**config.mk**
```make
export PLATFORM = ihp-sg13g2
export DESIGN_NAME = id_ex_skid_pipe
export DESIGN_NICKNAME = d
export VERILOG_FILES = /design/src/rtl/id_ex_skid_pipe.sv
export SDC_FILE = /design/constraint.sdc
export NUM_CORES = 1
export LEC_CHECK = 0
export ABC_AREA = 1
export ABC_CLOCK_PERIOD_IN_PS = 1800
export BUFFER_PORTS_ARGS = -buffer_cell sg13g2_buf_1
export CORE_MARGIN = 18
export CORE_UTILIZATION = 50
export CTS_CLUSTER_DIAMETER = 60
export DETAILED_ROUTE_END_ITERATION = 16
export PLACE_DENSITY = 0.83
export SLEW_MARGIN = 25
export SYNTH_ARGS = -nofsm -noshare
export SYNTH_HDL_FRONTEND = slang
export SYNTH_SLANG_ARGS = --single-unit
export TNS_END_PERCENT = 1
```
**constraint.sdc**
```tcl
create_clock -name clk -period 1.8 [get_ports clk]
set_input_delay 0 -clock clk [delete_from_list [all_inputs] [get_ports clk]]
set_output_delay 0 -clock clk [all_outputs]
set_load 0.01 [all_outputs]
```
**src/rtl/id_ex_skid_pipe.sv**
```systemverilog
// ID->EX pipeline register with a 2-entry skid (output reg + skid reg), flush and stall counter.
// id_ready is a flop, so EX back-pressure never reaches ID combinationally.
module id_ex_skid_pipe #(
  parameter int DATA_W   = 32,
  parameter int ALUOP_W  = 8,
  parameter int ALUSEL_W = 3,
  parameter int RADDR_W  = 5,
  parameter int CNT_W    = 16
) (
  input  logic                clk,
  input  logic                rst,
  input  logic                flush,
  input  logic                id_valid,
  output logic                id_ready,
  input  logic [ALUOP_W-1:0]  id_aluop,
  input  logic [ALUSEL_W-1:0] id_alusel,
  input  logic [DATA_W-1:0]   id_reg1,
  input  logic [DATA_W-1:0]   id_reg2,
  input  logic [RADDR_W-1:0]  id_wd,
  input  logic                id_wreg,
  input  logic [DATA_W-1:0]   id_link_address,
  input  logic                id_is_in_delayslot,
  input  logic                next_inst_in_delayslot_i,
  output logic                ex_valid,
  input  logic                ex_ready,
  output logic [ALUOP_W-1:0]  ex_aluop,
  output logic [ALUSEL_W-1:0] ex_alusel,
  output logic [DATA_W-1:0]   ex_reg1,
  output logic [DATA_W-1:0]   ex_reg2,
  output logic [RADDR_W-1:0]  ex_wd,
  output logic                ex_wreg,
  output logic [DATA_W-1:0]   ex_link_address,
  output logic                ex_is_in_delayslot,
  output logic                is_in_delayslot_o,
  output logic [CNT_W-1:0]    stall_cycles
);

  typedef struct packed {
    logic [ALUOP_W-1:0]  aluop;
    logic [ALUSEL_W-1:0] alusel;
    logic [DATA_W-1:0]   reg1;
    logic [DATA_W-1:0]   reg2;
    logic [RADDR_W-1:0]  wd;
    logic                wreg;
    logic [DATA_W-1:0]   link;
    logic                dslot;
  } bundle_t;

  typedef enum logic [1:0] {
    S_EMPTY = 2'd0,
    S_ONE   = 2'd1,
    S_FULL  = 2'd2
  } occ_e;

  typedef enum logic [1:0] {
    OUT_HOLD = 2'd0,
    OUT_IN   = 2'd1,
    OUT_SKID = 2'd2,
    OUT_NOP  = 2'd3
  } out_sel_e;

  typedef enum logic [1:0] {
    SKID_HOLD = 2'd0,
    SKID_IN   = 2'd1,
    SKID_NOP  = 2'd2
  } skid_sel_e;

  localparam bundle_t NOP = '0;

  occ_e      state_q, state_d;
  out_sel_e  out_sel;
  skid_sel_e skid_sel;

  bundle_t    in_bundle;
  bundle_t    out_q, out_d;
  bundle_t    skid_q, skid_d;
  logic       id_ready_q, id_ready_d;
  logic       dslot_q, dslot_d;
  logic [CNT_W-1:0] stall_q, stall_d;

  logic acc;
  logic pop;
  logic valid_out;

  assign in_bundle = '{
    aluop:  id_aluop,
    alusel: id_alusel,
    reg1:   id_reg1,
    reg2:   id_reg2,
    wd:     id_wd,
    wreg:   id_wreg,
    link:   id_link_address,
    dslot:  id_is_in_delayslot
  };

  assign valid_out = (state_q != S_EMPTY);
  assign acc       = id_valid & id_ready_q;
  assign pop       = valid_out & ex_ready;

  // Occupancy FSM: state register
  always_ff @(posedge clk) begin
    if (rst) begin
      state_q <= S_EMPTY;
    end else begin
      state_q <= state_d;
    end
  end

  // Occupancy FSM: next state
  always_comb begin
    state_d = state_q;
    if (flush) begin
      state_d = S_EMPTY;
    end else begin
      case (state_q)
        S_EMPTY: if (acc) state_d = S_ONE;
        S_ONE: begin
          if (acc && !pop)      state_d = S_FULL;
          else if (!acc && pop) state_d = S_EMPTY;
        end
        S_FULL:  if (pop) state_d = S_ONE;
        default: state_d = S_EMPTY;
      endcase
    end
  end

  // Occupancy FSM: datapath steering
  always_comb begin
    out_sel  = OUT_HOLD;
    skid_sel = SKID_HOLD;
    if (flush) begin
      out_sel  = OUT_NOP;
      skid_sel = SKID_NOP;
    end else begin
      case (state_q)
        S_EMPTY: if (acc) out_sel = OUT_IN;
        S_ONE: begin
          if (acc && pop)  out_sel  = OUT_IN;
          else if (acc)    skid_sel = SKID_IN;
          else if (pop)    out_sel  = OUT_NOP;
        end
        S_FULL: begin
          if (pop) begin
            out_sel  = OUT_SKID;
            skid_sel = SKID_NOP;
          end
        end
        default: begin
          out_sel  = OUT_NOP;
          skid_sel = SKID_NOP;
        end
      endcase
    end
  end

  always_comb begin
    out_d = out_q;
    case (out_sel)
      OUT_IN:   out_d = in_bundle;
      OUT_SKID: out_d = skid_q;
      OUT_NOP:  out_d = NOP;
      default:  out_d = out_q;
    endcase
  end

  always_comb begin
    skid_d = skid_q;
    case (skid_sel)
      SKID_IN:  skid_d = in_bundle;
      SKID_NOP: skid_d = NOP;
      default:  skid_d = skid_q;
    endcase
  end

  // Ready is recomputed from next occupancy so it is valid the cycle state lands.
  assign id_ready_d = (state_d != S_FULL);

  always_comb begin
    dslot_d = dslot_q;
    if (flush)    dslot_d = 1'b0;
    else if (acc) dslot_d = next_inst_in_delayslot_i;
  end

  always_comb begin
    stall_d = stall_q;
    if (valid_out && !ex_ready && !(&stall_q)) begin
      stall_d = stall_q + CNT_W'(1);
    end
  end

  always_ff @(posedge clk) begin
    if (rst) begin
      out_q      <= NOP;
      skid_q     <= NOP;
      id_ready_q <= 1'b1;
      dslot_q    <= 1'b0;
      stall_q    <= '0;
    end else begin
      out_q      <= out_d;
      skid_q     <= skid_d;
      id_ready_q <= id_ready_d;
      dslot_q    <= dslot_d;
      stall_q    <= stall_d;
    end
  end

  assign id_ready           = id_ready_q;
  assign ex_valid           = valid_out;
  assign ex_aluop           = out_q.aluop;
  assign ex_alusel          = out_q.alusel;
  assign ex_reg1            = out_q.reg1;
  assign ex_reg2            = out_q.reg2;
  assign ex_wd              = out_q.wd;
  assign ex_wreg            = out_q.wreg;
  assign ex_link_address    = out_q.link;
  assign ex_is_in_delayslot = out_q.dslot;
  assign is_in_delayslot_o  = dslot_q;
  assign stall_cycles       = stall_q;

  a_nop_when_idle: assert property (@(posedge clk) disable iff (rst)
    !valid_out |-> (out_q == NOP));
  a_ready_vs_full: assert property (@(posedge clk) disable iff (rst)
    id_ready_q == (state_q != S_FULL));
  a_skid_empty: assert property (@(posedge clk) disable iff (rst)
    (state_q != S_FULL) |-> (skid_q == NOP));

endmodule
```
; ---- Word-level counts from Yosys, hierarchy flattened
; Index checks and enable logic that the tools add are counted.
[classes]
n_eq_ne = 8
n_addsub = 1
n_mux = 18
n_bitwise = 2
n_reduce_logical = 15
[ops]
columns = cell, n
row1 = $pmux 114 s3, 1
row2 = $pmux 114 s2, 1
row3 = $mux 2, 11
row4 = $pmux 2 s3, 3
row5 = $add 16x1->16 const B, 1
row6 = $reduce_and 16->1, 1
row7 = $eq 2x2->1 const B, 4
row8 = $eq 2x1->1 const B, 3
row9 = $logic_and 1x1->1, 5
row10 = $logic_not 1->1, 4
row11 = $reduce_bool 2->1, 2
row12 = $reduce_bool 3->1, 1
row13 = $and 1x1->1, 2
row14 = $logic_not 2->1, 1
row15 = $mux 1, 2
row16 = $ne 2x2->1 const B, 1
row17 = $reduce_or 2->1, 1
[word_totals]
regBits = 248
out_inout_bits = 133
inputBits = 120
elab_cells = 64

; ---- Logic depth before layout (Yosys ltp)
[logic_depth]
word_depth = 9
ltp_mapped = 12
mapped_depth_nobuf = 11

; ---- Worst setup path before layout
; OpenSTA, ideal clock, no wires.
[synth_timing]
path_type = register to register
start = register stall_q[1], in the netlist stall_cycles[1]
end = register stall_q[10], in the netlist stall_cycles[10]
t_arrival_ns = 1.548
path_buffers = 1
path_stages_with_launch = 12
path_slack_ns = 0.126
synth_period_minus_slack_ns = 1.674
required_ns = 1.674
cell_sequence = dfrbpq_1 nand2_2 nor3_2 nand4_1 nor3_2 nand4_1 nor3_2 nand3_1 buf_4 nand2_2 nand2_1 a21oi_1
[synth_via]
elab_chain_len = 3
elab_cells_between_ends = 4
[synth_rtl]
columns = item, line_no
row1 = start: declaration, 79  ; logic [CNT_W-1:0] stall_q, stall_d;
row2 = start signal: assignment, 203  ; stall_q <= stall_d;
row3 = branches (longest 3 deep; another with $add 16x1->16), --
; Several ways; the timed one is not identified.
; A chain may end at the register's enable or synchronous reset.

; ---- Final worst setup path
[layout_timing]
start = register state_q[1]
end = register out_q (netlist bit ex_reg2[10])
[layout_via]
elab_chain_len = 9
elab_cells_between_ends = 17
[layout_rtl]
columns = item, line_no
row1 = start: declaration, 70  ; occ_e state_q, state_d;
row2 = start signal: assignment, 105  ; state_q <= state_d;
row3 = $reduce_bool 2->1, 96  ; assign valid_out = (state_q != S_EMPTY);
row4 = $and 1x1->1, 98  ; assign pop = valid_out & ex_ready;
row5 = $mux 2, 140  ; else if (pop) out_sel = OUT_NOP;
row6 = $mux 2, 139  ; else if (acc) skid_sel = SKID_IN;
row7 = $mux 2, 138  ; if (acc && pop) out_sel = OUT_IN;
row8 = $pmux 2 s3 *, 135  ; case (state_q)
row9 = $mux 2 *, 131  ; if (flush) begin
row10 = $eq 2x2->1 or $eq 2x1->1 (tied branches), 158  ; case (out_sel)
row11 = $pmux 114 s3 or $reduce_bool 3->1 (tied branches), --
row12 = end signal: assignment, 199  ; out_q <= out_d;
row13 = end: declaration, 75  ; bundle_t out_q, out_d;
; Every way passes the cells marked *; elsewhere a longest branch is shown, timed or not.

==> impl_metrics.tcl <==
set metrics [dict create \
    yosysTopAreaCellShare 0.5962 \
    critical_path_class "flip-flop to flip-flop" \
    clock_latency_ns 0.30 \
    seq_area_frac_synth 0.5962 \
    io_pins 253 \
    critPathTopFamily "buffers and inverters" \
    final_max_slew_viol_count 0 \
    dieArea_um2 56590 \
    p_int_w 0.01182 \
    rsz0062_at_grt "yes" \
    layout_commonest_cell "buf_1" \
    ir_drop_uv 6216 \
    core_area_um2 40390 \
    cts_sinks 248 \
    fin_nets 2037 \
    htreeDepth 3 \
    start_util 0.5045 \
    die_h_um 237.9 \
    power_density_nw_per_um2 497.7 \
    hp-class "primary input to flip-flop" \
    slowest_stage "buf_1" \
    min_period_ns 1.647 \
    cts_tree "done" \
    place_congestion 0.5634 \
    synth_area_leaders "dfrbpq_1 60%, o21ai_1 10%, a221oi_1 8.1%" \
    num_vias 11211 \
    drtIter0Drc 925 \
    numCtsBuffers 43 \
    vias_per_cell 5.806 \
    grt_pass1_vias 11171 \
    fmax_mhz 607.0 \
    crit_cells 11 \
    drv_fanout 0 \
    firstDrtPassIters 5 \
    r2r_cells 11 \
    clock_skew_ns 0.009379 \
    crit_buf_inv 5 \
    path_max_fanout 8 \
    insertedDiodeCount 0 \
    switching_share 0.1729 \
    hold_viol 0 \
    yosys_warnings 1 \
    drive_gt1_frac 0.05593 \
    synth_seq_cells 248 \
    start_kind "flip-flop" \
    power_frac_clock 0.383 \
    fillers 1721 \
    clk_pin_slew_ns 0.03 \
    syn-cell-area_um2 20380 \
    grt_overflow 0 \
    final_cell_mix "408 x buf_1, 248 x tiehi, 245 x dfrbpq_1" \
    cp-end-kind "flip-flop" \
    slew_headroom 0.8807 \
    slowest_delay_ns 0.20 \
    crit_path_frequent_cell "nand2_1" \
    hold_depth 4 \
    portBuffers 252 \
    outcome "completed" \
    clockRootBuffer "buf_8" \
    num_tap_cells 0 \
    p_seq_frac 0.546 \
    synthCells 1176 \
    clock_path_buffers 3 \
    p_switching_w 0.002470 \
    combPwrFrac 0.071 \
    power_w 0.01429 \
    drc_errors 0 \
    yosysTopAreaCell "dfrbpq_1" \
    required_ns 1.94 \
    min_period_over_period 0.9152 \
    die_x_um 237.9 \
    wl_per_cell_um 26.52 \
    area_delta_synth_final_pct 40.91 \
    postSynthAreaPerCell_um2 17.33 \
    power_leakage_nw 948.2 \
    fin_util 0.7110 \
    ys_types 24 \
    cp.arrival_ns 1.79 \
    worstPathCellList "inv_1 -> nor2_1 -> nand2_1 -> nand2_1 -> inv_1 -> nand2_1 -> buf_2 -> buf_1 -> buf_1 -> o21ai_1 -> nor2_1" \
    wirelength_um 51210 \
    antenna_found_initial 0 \
    grt_pass1_wl_um 79340 \
    final_antenna_net_count 0 \
    cap_violations 0 \
    grt_max_degree 9 \
    finalSetupViolations 0 \
    grt_usage 0.1176 \
    tightest_slew_ns 0.2990 \
    dp_hpwl_um 35720 \
    num_rows 53 \
]
==> stage by stage <==
step	cells	instance area, um^2	worst slack, ns	hold WS [ns]	TNS, ns
2_1_floorplan	1423	22170	0.1264	0.1211	0
3_3_place_gp	1752	24610	0.1535	0.2153	0
3_5_place_dp	1753	24620	0.05578	0.2174	0
4_1_cts	1930	28680	0.03106	0.006304	0
5_1_grt	1931	28710	-0.02217	0.02342	-0.1186
6_report	1931	28710	0.1527	0.04150	0
==> area by class of cell <==
type                            count  area, um^2  share of cell area
Sequential cell                   248       12150              0.4233
Timing Repair Buffer              558        5229              0.1821
Clock buffer                       50        2072             0.07216
Multi-Input combinational cell    687        6664              0.2321
Tie cell                          248        1800             0.06268
Clock inverter                      9       65.32            0.002275
Inverter                          131       729.4             0.02540
==> power by group through the flow <==
| stage | combinational [W] | clock, W | sequential (W) |
|---|---|---|---|
| finish | 0.00102 | 0.00547 | 0.00780 |
| global route | 0.00113 | 0.00572 | 0.00781 |
| CTS | 0.000974 | 0.00548 | 0.00779 |
| detailed placement | 0.000808 | 0 | 0.00785 |
| global placement | 0.000792 | 0 | 0.00784 |
| floorplan | 0.000402 | 0 | 0.00787 |
==> cell families after synthesis <==
family | count (synthesis) | share of synthesized area
compound gates | 469 | 0.2393
flops | 248 | 0.5962
buf+inv | 240 | 0.07657
simple gates | 207 | 0.07969
xor+xnor | 11 | 0.007835
other cells | 1 | 0.0003562
==> routing by layer <==
| layer | up-vias | GRT usage | routed length (um) |
|---|---|---|---|
| Metal2 | 5123 | 0.3228 | 28180 |
| Metal5 | - | 0 | 0 |
| Metal1 | 5565 | - | - |
| Metal3 | 523 | 0.1558 | 19330 |
| Metal4 | 0 | 0.01233 | 3695 |
==> worst paths after layout <==
| path | from | to | slack [ns] |
|---|---|---|---|
| worst min register to register | skid_q[90] | skid_q[90] | 0.29 |
| worst min-delay path | ex_ready | state_q[1] | 0.04 |
| worst max register to register | state_q[1] | ex_reg2[10] | 0.15 |
| worst max-delay path | state_q[1] | ex_reg2[10] | 0.15 |
==> synthesized netlist by cell type <==
master	instances
dfrbpq_1	248
o21ai_1	230
nor2_1	138
inv_1	129
a21oi_1	124
a221oi_1	114
buf_1	105
nand2_1	27
nand3_1	19
xnor2_1	11
nor2_2	9
nand2b_1	3
nor2b_1	3
nor3_2	3
buf_8	2
nand2_2	2
nand4_1	2
a22oi_1	1
buf_2	1
buf_4	1
inv_2	1
inv_8	1
nor3_1	1
tiehi	1
==> worst min-delay path, delay by kind of cell <==
family                 cells  cell delay (ns)
buffers and inverters      2             0.18
AOI/OAI and AO/OA          1             0.08
and+or+nand+nor            1             0.05
==> what timing repair did <==
| action | in CTS | in global routing |
|---|---|---|
| hold buffers | 118 | 0 |
| setup buffers | 0 | 1 |
| resized for setup | 0 | 12 |
| endpoints found under the hold margin | 234 | 0 |
| setup endpoints to repair | 0 | 24 |
==> flip-flops by register name (all words and copies together) (netlist names), 3 cells and up <==
name,flops
ex_aluop,8
ex_alusel,3
ex_link_address,32
ex_reg1,32
ex_reg2,32
ex_wd,5
skid_q,114
stall_cycles,16
Note: power is estimated with default switching activity, not from simulation.
